File: src/rtl/rectifier_if.sv
// rectifier_if: handshake channels of the rectifier activation node
//   argument_*: signed 16-bit weighted sum from the upstream node (valid/data in, ready out)
//   result_*:   unsigned 8-bit activation to the next layer (valid/data out, ready in)
//   error_*:    signed 16-bit error fed back from downstream (valid/data in, ready out)
//   delta_*:    signed 16-bit local gradient to the upstream node (valid/data out, ready in)
//   slave modport is the rectifier's view, master modport is the environment's view.
interface rectifier_if;
    logic        argument_valid;
    logic [15:0] argument_data;
    logic        argument_ready;
    logic        result_valid;
    logic [7:0]  result_data;
    logic        result_ready;
    logic        error_valid;
    logic [15:0] error_data;
    logic        error_ready;
    logic        delta_valid;
    logic [15:0] delta_data;
    logic        delta_ready;

    modport slave (
        input  argument_valid, argument_data,
        output argument_ready,
        output result_valid, result_data,
        input  result_ready,
        input  error_valid, error_data,
        output error_ready,
        output delta_valid, delta_data,
        input  delta_ready
    );

    modport master (
        output argument_valid, argument_data,
        input  argument_ready,
        input  result_valid, result_data,
        output result_ready,
        output error_valid, error_data,
        input  error_ready,
        input  delta_valid, delta_data,
        output delta_ready
    );
endinterface

File: src/rtl/rectifier.sv
// rectifier: clamped ReLU activation node with backpropagated gradient gating
//   clock: sole clock, rising edge
//   reset: asynchronous active-low reset
//   train: training enable, sampled when an argument is accepted
//   bus:   argument/result/error/delta handshake channels (rectifier_if.slave)
//   SHIFT: arithmetic right shift applied to the argument before clamping (0..8)
module rectifier #(
    parameter int SHIFT = 0
) (
    input logic        clock,
    input logic        reset,
    input logic        train,
    rectifier_if.slave bus
);
    if (SHIFT < 0 || SHIFT > 8) begin : g_bad_shift
        $error("rectifier: SHIFT must be in 0..8");
    end

    typedef enum logic [1:0] {RDY = 2'd0, RES = 2'd1, ERR = 2'd2, DEL = 2'd3} state_t;

    state_t             state;
    logic signed [15:0] arg;
    logic               train_q;
    logic signed [15:0] s_in;
    logic signed [15:0] s_arg;
    logic [7:0]         clamp_in;
    logic               linear;

    // s_in feeds the activation in the accept cycle; s_arg (from the held
    // argument) decides later whether the gradient passes through.
    always_comb begin
        s_in     = $signed(bus.argument_data) >>> SHIFT;
        s_arg    = arg >>> SHIFT;
        clamp_in = (s_in <= 16'sd0) ? 8'h00 : (s_in > 16'sd255) ? 8'hff : s_in[7:0];
        linear   = (s_arg > 16'sd0) && (s_arg <= 16'sd255);
    end

    assign bus.argument_ready = (state == RDY);
    assign bus.error_ready    = (state == ERR);

    always_ff @(posedge clock or negedge reset) begin
        if (!reset) begin
            state            <= RDY;
            arg              <= '0;
            train_q          <= 1'b0;
            bus.result_valid <= 1'b0;
            bus.result_data  <= 8'h00;
            bus.delta_valid  <= 1'b0;
            bus.delta_data   <= 16'h0000;
        end else begin
            case (state)
                RDY: if (bus.argument_valid) begin
                    arg              <= $signed(bus.argument_data);
                    train_q          <= train;
                    bus.result_data  <= clamp_in;
                    bus.result_valid <= 1'b1;
                    state            <= RES;
                end
                RES: if (bus.result_ready) begin
                    bus.result_valid <= 1'b0;
                    state            <= train_q ? ERR : RDY;
                end
                ERR: if (bus.error_valid) begin
                    // saturated, zero and negative regions carry no gradient
                    bus.delta_data  <= linear ? bus.error_data : 16'h0000;
                    bus.delta_valid <= 1'b1;
                    state           <= DEL;
                end
                DEL: if (bus.delta_ready) begin
                    bus.delta_valid <= 1'b0;
                    state           <= RDY;
                end
                default: begin
                    bus.result_valid <= 1'b0;
                    bus.delta_valid  <= 1'b0;
                    state            <= RDY;
                end
            endcase
        end
    end
endmodule
File: src/flat_wrapper.sv
// flat-port wrapper written by rule: the top's interface ports become plain ports
module rectifier_flat 
#(
    parameter int SHIFT = 0
)
  (clock, reset, train, bus_argument_valid, bus_argument_data, bus_argument_ready, bus_result_valid, bus_result_data, bus_result_ready, bus_error_valid, bus_error_data, bus_error_ready, bus_delta_valid, bus_delta_data, bus_delta_ready);
  rectifier_if bus_i ();
  input logic clock;
  input logic reset;
  input logic train;
  input wire logic [$bits(bus_i.argument_valid)-1:0] bus_argument_valid;
  input wire logic [$bits(bus_i.argument_data)-1:0] bus_argument_data;
  output wire logic [$bits(bus_i.argument_ready)-1:0] bus_argument_ready;
  output wire logic [$bits(bus_i.result_valid)-1:0] bus_result_valid;
  output wire logic [$bits(bus_i.result_data)-1:0] bus_result_data;
  input wire logic [$bits(bus_i.result_ready)-1:0] bus_result_ready;
  input wire logic [$bits(bus_i.error_valid)-1:0] bus_error_valid;
  input wire logic [$bits(bus_i.error_data)-1:0] bus_error_data;
  output wire logic [$bits(bus_i.error_ready)-1:0] bus_error_ready;
  output wire logic [$bits(bus_i.delta_valid)-1:0] bus_delta_valid;
  output wire logic [$bits(bus_i.delta_data)-1:0] bus_delta_data;
  input wire logic [$bits(bus_i.delta_ready)-1:0] bus_delta_ready;
  assign bus_i.argument_valid = bus_argument_valid;
  assign bus_i.argument_data = bus_argument_data;
  assign bus_argument_ready = bus_i.argument_ready;
  assign bus_result_valid = bus_i.result_valid;
  assign bus_result_data = bus_i.result_data;
  assign bus_i.result_ready = bus_result_ready;
  assign bus_i.error_valid = bus_error_valid;
  assign bus_i.error_data = bus_error_data;
  assign bus_error_ready = bus_i.error_ready;
  assign bus_delta_valid = bus_i.delta_valid;
  assign bus_delta_data = bus_i.delta_data;
  assign bus_i.delta_ready = bus_delta_ready;
  rectifier #(.SHIFT(SHIFT)) u_core (.clock(clock), .reset(reset), .train(train), .bus(bus_i));
endmodule
File: config.mk
export PLATFORM = asap7
export DESIGN_NAME = rectifier_flat
export DESIGN_NICKNAME = d
export VERILOG_FILES = /design/src/rtl/rectifier_if.sv /design/src/rtl/rectifier.sv /design/src/flat_wrapper.sv
export SDC_FILE = /design/constraint.sdc
export NUM_CORES = 1
export LEC_CHECK = 0
export ABC_AREA = 1
export BUFFER_PORTS_ARGS = -buffer_cell BUFx2_ASAP7_75t_R
export CAP_MARGIN = 20
export CORE_UTILIZATION = 35
export CORNER = TC
export DETAILED_ROUTE_END_ITERATION = 8
export PLACE_DENSITY = 0.71
export SLEW_MARGIN = 20
export SYNTH_ARGS = -nofsm -noshare
export SYNTH_HDL_FRONTEND = slang
export SYNTH_SLANG_ARGS = --single-unit
File: constraint.sdc
# times in ps, capacitances in fF
create_clock -name clock -period 225 [get_ports clock]
set_input_delay 11.25 -clock clock [delete_from_list [all_inputs] [get_ports clock]]
set_output_delay 11.25 -clock clock [all_outputs]
set_load 2 [all_outputs]
==> flow_metrics.tcl, run 1 <==
set metrics [dict create \
    outcome "finished with violations" \
    violations "setup timing" \
    min_period_over_period 1.05 \
    ant_nets 0 \
    final_max_slew_viol_count 0 \
    fin_skew_ps 5.80 \
    num_rows 36 \
    cts_sinks 45 \
    grt_max_degree 28 \
    start_kind "flip-flop" \
    gp_congestion 0.501 \
    ys_ff_latch 45 \
    required_ps 261 \
    seqPwrFrac 0.346 \
    worstPathMaxFanout 17 \
    yosysMostFrequentCell "DFFASRHQNx1" \
    path_common_cell "BUFx6f" \
    peakVddDrop_mv 5.55 \
    power.share.clock 0.128 \
    combPwrFrac 0.526 \
    slowest_delay_ps 90 \
    crit_arrival_ps 272 \
    grt-ovfl-total 0 \
    clock_path_buffers 2 \
    crit_type "reg -> reg" \
    leakagePower_nw 39.3 \
    worst_pin_slew_ps 121 \
    p_int_mw 0.696 \
    grt_use_total 0.0642 \
    firstDrtPassIters 3 \
    wl_per_cell_um 1.47 \
    yosys-top-cells-area "DFFASRHQNx1, AO21x1, NOR2x1, OAI21x1, NAND2x1" \
    setup_viol 36 \
    path_clk_slew_ps 39 \
    postLayoutSetupSlackWorst_ps -11.3 \
    start_util 0.363 \
    yosysTopAreaCell "DFFASRHQNx1" \
    p_switching_mw 0.446 \
    grt_pass1_wl_um 1260 \
    fin_area_um2 52.7 \
    preCtsSetupSlack_ps 7.00 \
    swShare 0.390 \
    max-cap-violations 0 \
    ios 67 \
    insertion_delay_ps 56 \
    timing.hold.ws_ps 1.66 \
    drc 0 \
    min_period_ps 236 \
    synthArstFlopShare 1.00 \
    hold_viol_final 0 \
    syn_area_per_cell_um2 0.144 \
    die_w_um 12.0 \
    area_delta_synth_final_pct 49.6 \
    n_antenna_cell 0 \
    ctsHtreeMaxLevel 2 \
    yosysTopAreaCellShare 0.484 \
    synth-seq-area-share 0.484 \
    rsz0062_at_grt "true" \
    slew_headroom 0.621 \
    nNetsFinal 485 \
    dieHeight_um 12.0 \
    synthesis.area_um2 35.2 \
    p_per_area_mw_per_mm2 21700 \
    crit_slowest_cell "DFFASRHQNx1" \
    place_area_um2 43.4 \
    yosysWarnings 1 \
    cts_tree "built" \
    cts_buffers 5 \
    grt_pass1_vias 2782 \
    hold_path_class "in -> reg" \
    vias 2812 \
    synth_ff_type "DFFASRHQNx1" \
    place.detailed.hpwl_um 508 \
    ys_top_cells_by_count "DFFASRHQNx1, AO21x1, NOR2x1" \
    avgViaCountPerCell 5.42 \
    synthDistinctLibCells 24 \
    drive_gt1_frac 0.443 \
    root_buffer "BUFx2" \
    coreArea_um2 97.1 \
    dr.first_iter.drc_count 92 \
    fin_setup_tns_ps -198 \
    totalWireLength_um 764 \
    synth_cells 245 \
    io_buffer_count 66 \
    dieArea_um2 145 \
    endpoint_kind "flip-flop" \
    crit_chain "INVx5, BUFx6f, AND3x1, BUFx6f, NAND2x1, OAI21x1" \
    timing.fmax_mhz 4230 \
    finalPower_mw 1.14 \
]
[registers in the layout, summed over array words and instances (netlist names)]
name	count
u_core.bus.result_valid	1
u_core.arg	16
u_core.bus.result_data	8
u_core.bus.delta_valid	1
u_core.state	2
u_core.bus.delta_data	16
u_core.train_q	1
[power groups by stage]
| stage | clock [mW] | sequential, mW | combinational [mW] |
|---|---|---|---|
| after floorplan | 0 | 0.387 | 0.390 |
| after global placement | 0 | 0.394 | 0.454 |
| after detailed placement | 0 | 0.396 | 0.458 |
| after CTS | 0.148 | 0.385 | 0.512 |
| after global routing | 0.155 | 0.402 | 0.631 |
| final | 0.146 | 0.396 | 0.600 |
[layer usage]
metal / vias up / global-route usage / routed length, um
M7: - / 0 / 0
M1: 1122 / - / -
M5: 0 / 0.0157 / 22
M6: 0 / 0 / 0
M3: 156 / 0.129 / 371
M2: 1510 / 0.149 / 297
M4: 24 / 0.0195 / 72
[worst paths after layout]
check	depth (start not counted)	end	startpoint	slack (ps)
min in group asynchronous	5	u_core.arg[12]	reset	12
max reg2reg	6	u_core.bus.delta_data[0]	u_core.state[1]	-11
min reg2reg	1	u_core.bus.result_valid	u_core.bus.result_valid	53
max in group asynchronous	5	u_core.bus.result_data[4]	reset	151
max	6	u_core.bus.delta_data[0]	u_core.state[1]	-11
min	4	u_core.state[1]	bus_delta_ready	2
[per-stage QoR]
step                utilization  instances
floorplan                     -        289
global placement          0.447        424
detailed placement        0.447        424
CTS                       0.518        509
global route              0.543        519
finish                    0.543        519
[layout by cell type, fill, tap and decap left out, drive strengths merged]
cell	synthesis	final
AOI22	1	1
NOR3	2	2
NAND3	1	1
TIEHI	1	45
OA21	1	1
NOR2	35	35
DFFASRHQN	45	45
AND2	5	6
OAI22	1	1
AOI21	4	4
INV	36	36
NAND2	34	34
OAI21	25	25
AO21	40	40
BUF	12	169
AND3	2	2
[critical path, delay by kind of cell, from the launching register on]
kind	cells	cell delay, ps
buffers and inverters	3	66
AO/OA/AOI/OAI	1	15
flip-flops	1	90
AND/OR/NAND/NOR	2	42
[what timing repair did]
action / in CTS / in global routing
pin swaps: 0 / 9
endpoints found under the hold margin: 70 / 1
endpoints found under the setup margin: 2 / 36
resized for setup: 6 / 28
cloned: 0 / 4
setup buffers: 4 / 5
hold buffers: 73 / 1
[layout make-up]
type                    instances  area (um^2)
clock buffers                   8        0.919
fillers                       489         44.4
inverters                      36         1.69
multi-input cells             152         15.8
flip-flops and latches         45         17.1
well taps                      72         2.10
tie cells                      45         1.97
repair buffers                161         13.2
[cells by family after synthesis]
kind of cell,after synthesis,share of synthesized area
buffers and inverters,48,0.0943
AND/OR/NAND/NOR,79,0.214
other,1,0.00124
flip-flops,45,0.484
AO/OA/AOI/OAI,72,0.206
No activity file was read; power rests on OpenSTA's default activity.
==> run 2, diff against run 1 <==
--- a/config.mk
+++ b/config.mk
@@ -6,12 +6,12 @@
 export NUM_CORES = 1
 export LEC_CHECK = 0
 export ABC_AREA = 1
-export BUFFER_PORTS_ARGS = -buffer_cell BUFx2_ASAP7_75t_R
 export CAP_MARGIN = 20
 export CORE_UTILIZATION = 35
 export CORNER = TC
 export DETAILED_ROUTE_END_ITERATION = 8
-export PLACE_DENSITY = 0.71
+export DONT_BUFFER_PORTS = 1
+export PLACE_DENSITY = 0.64
 export SLEW_MARGIN = 20
 export SYNTH_ARGS = -nofsm -noshare
 export SYNTH_HDL_FRONTEND = slang
==> run 2 against run 1 <==
- the flow now finishes without violations
- sequential cell count stayed put
- global-route usage down 0.079 points
- via count is 4.7% lower
- total power shrank 8.9%
- utilization fell by 3.6 points
- setup slack better by 15 ps
- worst hold slack worse by 0.37 ps
- non-clock buffer count is 24 lower
- critical path type is now reg -> out
- largest cell class unchanged
==> flow_metrics.tcl, run 2 (synthesized netlist as in run 1, its figures left out) <==
set metrics [dict create \
    cts_sinks 45 \
    dieHeight_um 12.0 \
    cts_buffers 5 \
    totalWireLength_um 741 \
    outcome "finished, final reports clean" \
    place.detailed.hpwl_um 473 \
    combPwrFrac 0.516 \
    slew_headroom 0.378 \
    seqPwrFrac 0.367 \
    worst_pin_slew_ps 199 \
    p_switching_mw 0.415 \
    ios 67 \
    endpoint_kind "output pin" \
    grt_pass1_wl_um 1230 \
    grt_max_degree 46 \
    clock_path_buffers 2 \
    grt_use_total 0.0634 \
    r2r_slack_ps 8 \
    required_ps 214 \
    holdPathEnd "u_core.bus.delta_valid" \
    firstDrtPassIters 3 \
    final_max_slew_viol_count 0 \
    holdPathStages 5 \
    root_buffer "BUFx2" \
    ctsHtreeMaxLevel 2 \
    p_int_mw 0.626 \
    wl_per_cell_um 1.50 \
    hp-start "bus_delta_ready" \
    start_kind "flip-flop" \
    dr.first_iter.drc_count 32 \
    layout_commonest_cell "BUFx2" \
    avgViaCountPerCell 5.43 \
    min_period_ps 221 \
    reg2reg_from "u_core.state[1]" \
    drc 0 \
    nNetsFinal 460 \
    area_delta_synth_final_pct 39.6 \
    path_clk_slew_ps 41 \
    cts_tree "built" \
    peakVddDrop_mv 6.30 \
    crit_arrival_ps 210 \
    vias 2681 \
    n_antenna_cell 0 \
    crit_type "reg -> out" \
    rsz0062_at_grt "true" \
    fillerInstances 452 \
    place_area_um2 38.5 \
    timing.hold.ws_ps 1.29 \
    die_w_um 12.0 \
    top_regs "u_core.arg x16, u_core.bus.delta_data x16, u_core.bus.result_data x8" \
    min_period_over_period 0.984 \
    leakagePower_nw 33.9 \
    setup_viol 0 \
    reg2reg_depth 6 \
    layout_common_cells "BUFx2, DFFASRHQNx1, TIEHIx1, AO21x1, NOR2x1" \
    fin_area_um2 49.2 \
    hold_viol_final 0 \
    coreArea_um2 97.1 \
    num_rows 36 \
    power.share.clock 0.116 \
    drive_gt1_frac 0.377 \
    timing.fmax_mhz 4520 \
    insertion_delay_ps 56 \
    fin_skew_ps 5.76 \
    hold_path_class "in -> reg" \
    worstPathMaxFanout 5 \
    ant_nets 0 \
    swShare 0.399 \
    p_per_area_mw_per_mm2 21100 \
    grt_pass1_vias 2649 \
    start_util 0.363 \
    io_buffer_count 0 \
    grt-ovfl-total 0 \
    gp_congestion 0.517 \
    dieArea_um2 145 \
    max-cap-violations 0 \
    rr_endpoint "u_core.bus.result_data[1]" \
]
-- run 2: worst max-delay path, cell delays in order, from the launching register on --
cell	delay, ps
DFFASRHQNx1	75
BUFx3	30
NAND2x2	18
INVx5	11
BUFx6f	18
-- run 2: worst max path at each step --
stage	cells past startpoint	slack (ps)	endpoint	from
finish	4	4	bus_error_ready	u_core.state[0]
global route	4	-4	bus_error_ready	u_core.state[0]
CTS	8	2	u_core.state[0]	u_core.state[1]
detailed placement	5	5	u_core.bus.result_valid	u_core.state[0]
global placement	5	6	u_core.bus.result_valid	u_core.state[0]
floorplan	6	1	u_core.bus.delta_data[0]	u_core.state[1]
-- run 2: power by group through the flow --
stage	Combinational, mW	Sequential [mW]	Clock [mW]
global route	0.564	0.388	0.128
detailed placement	0.397	0.399	0
finish	0.537	0.382	0.121
floorplan	0.390	0.387	0
global placement	0.395	0.398	0
CTS	0.517	0.382	0.123
-- run 2: timing repair --
item / 4_1_cts / 5_1_grt
setup buffers: 11 / 2
pin swaps: 1 / 3
hold buffers: 102 / 15
endpoints found under the setup margin: 2 / 6
gates resized for setup: 4 / 3
hold endpoints to repair: 90 / 10
-- run 2: cell type report --
type,instances,area (um^2),area share
clock buffers,7,0.612,0.0124
well taps,72,2.10,0.0427
repair buffers,137,10.8,0.220
inverters,36,1.69,0.0344
multi-input cells,151,14.9,0.302
tie cells,45,1.97,0.0400
flip-flops and latches,45,17.1,0.347
clock inverters,1,0.0729,0.00148
-- run 2: per-stage QoR --
stage | worst slack [ps] | utilization | instances | setup TNS (ps) | power, mW
after floorplan | 1.18 | - | 289 | 0 | 0.777
after CTS | 2.05 | 0.492 | 478 | 0 | 1.02
after detailed placement | 4.57 | 0.396 | 357 | 0 | 0.795
final | 3.62 | 0.507 | 494 | 0 | 1.04
after global routing | -4.01 | 0.507 | 494 | -4.01 | 1.08
after global placement | 6.33 | 0.396 | 357 | 0 | 0.792
-- run 2: metal layers --
metal | up-vias | track usage | wire length (um)
M7 | - | 0 | 0
M6 | 0 | 0 | 0
M5 | 0 | 0.0140 | 23
M4 | 28 | 0.0217 | 65
M3 | 139 | 0.128 | 359
M2 | 1443 | 0.145 | 292
M1 | 1071 | - | -
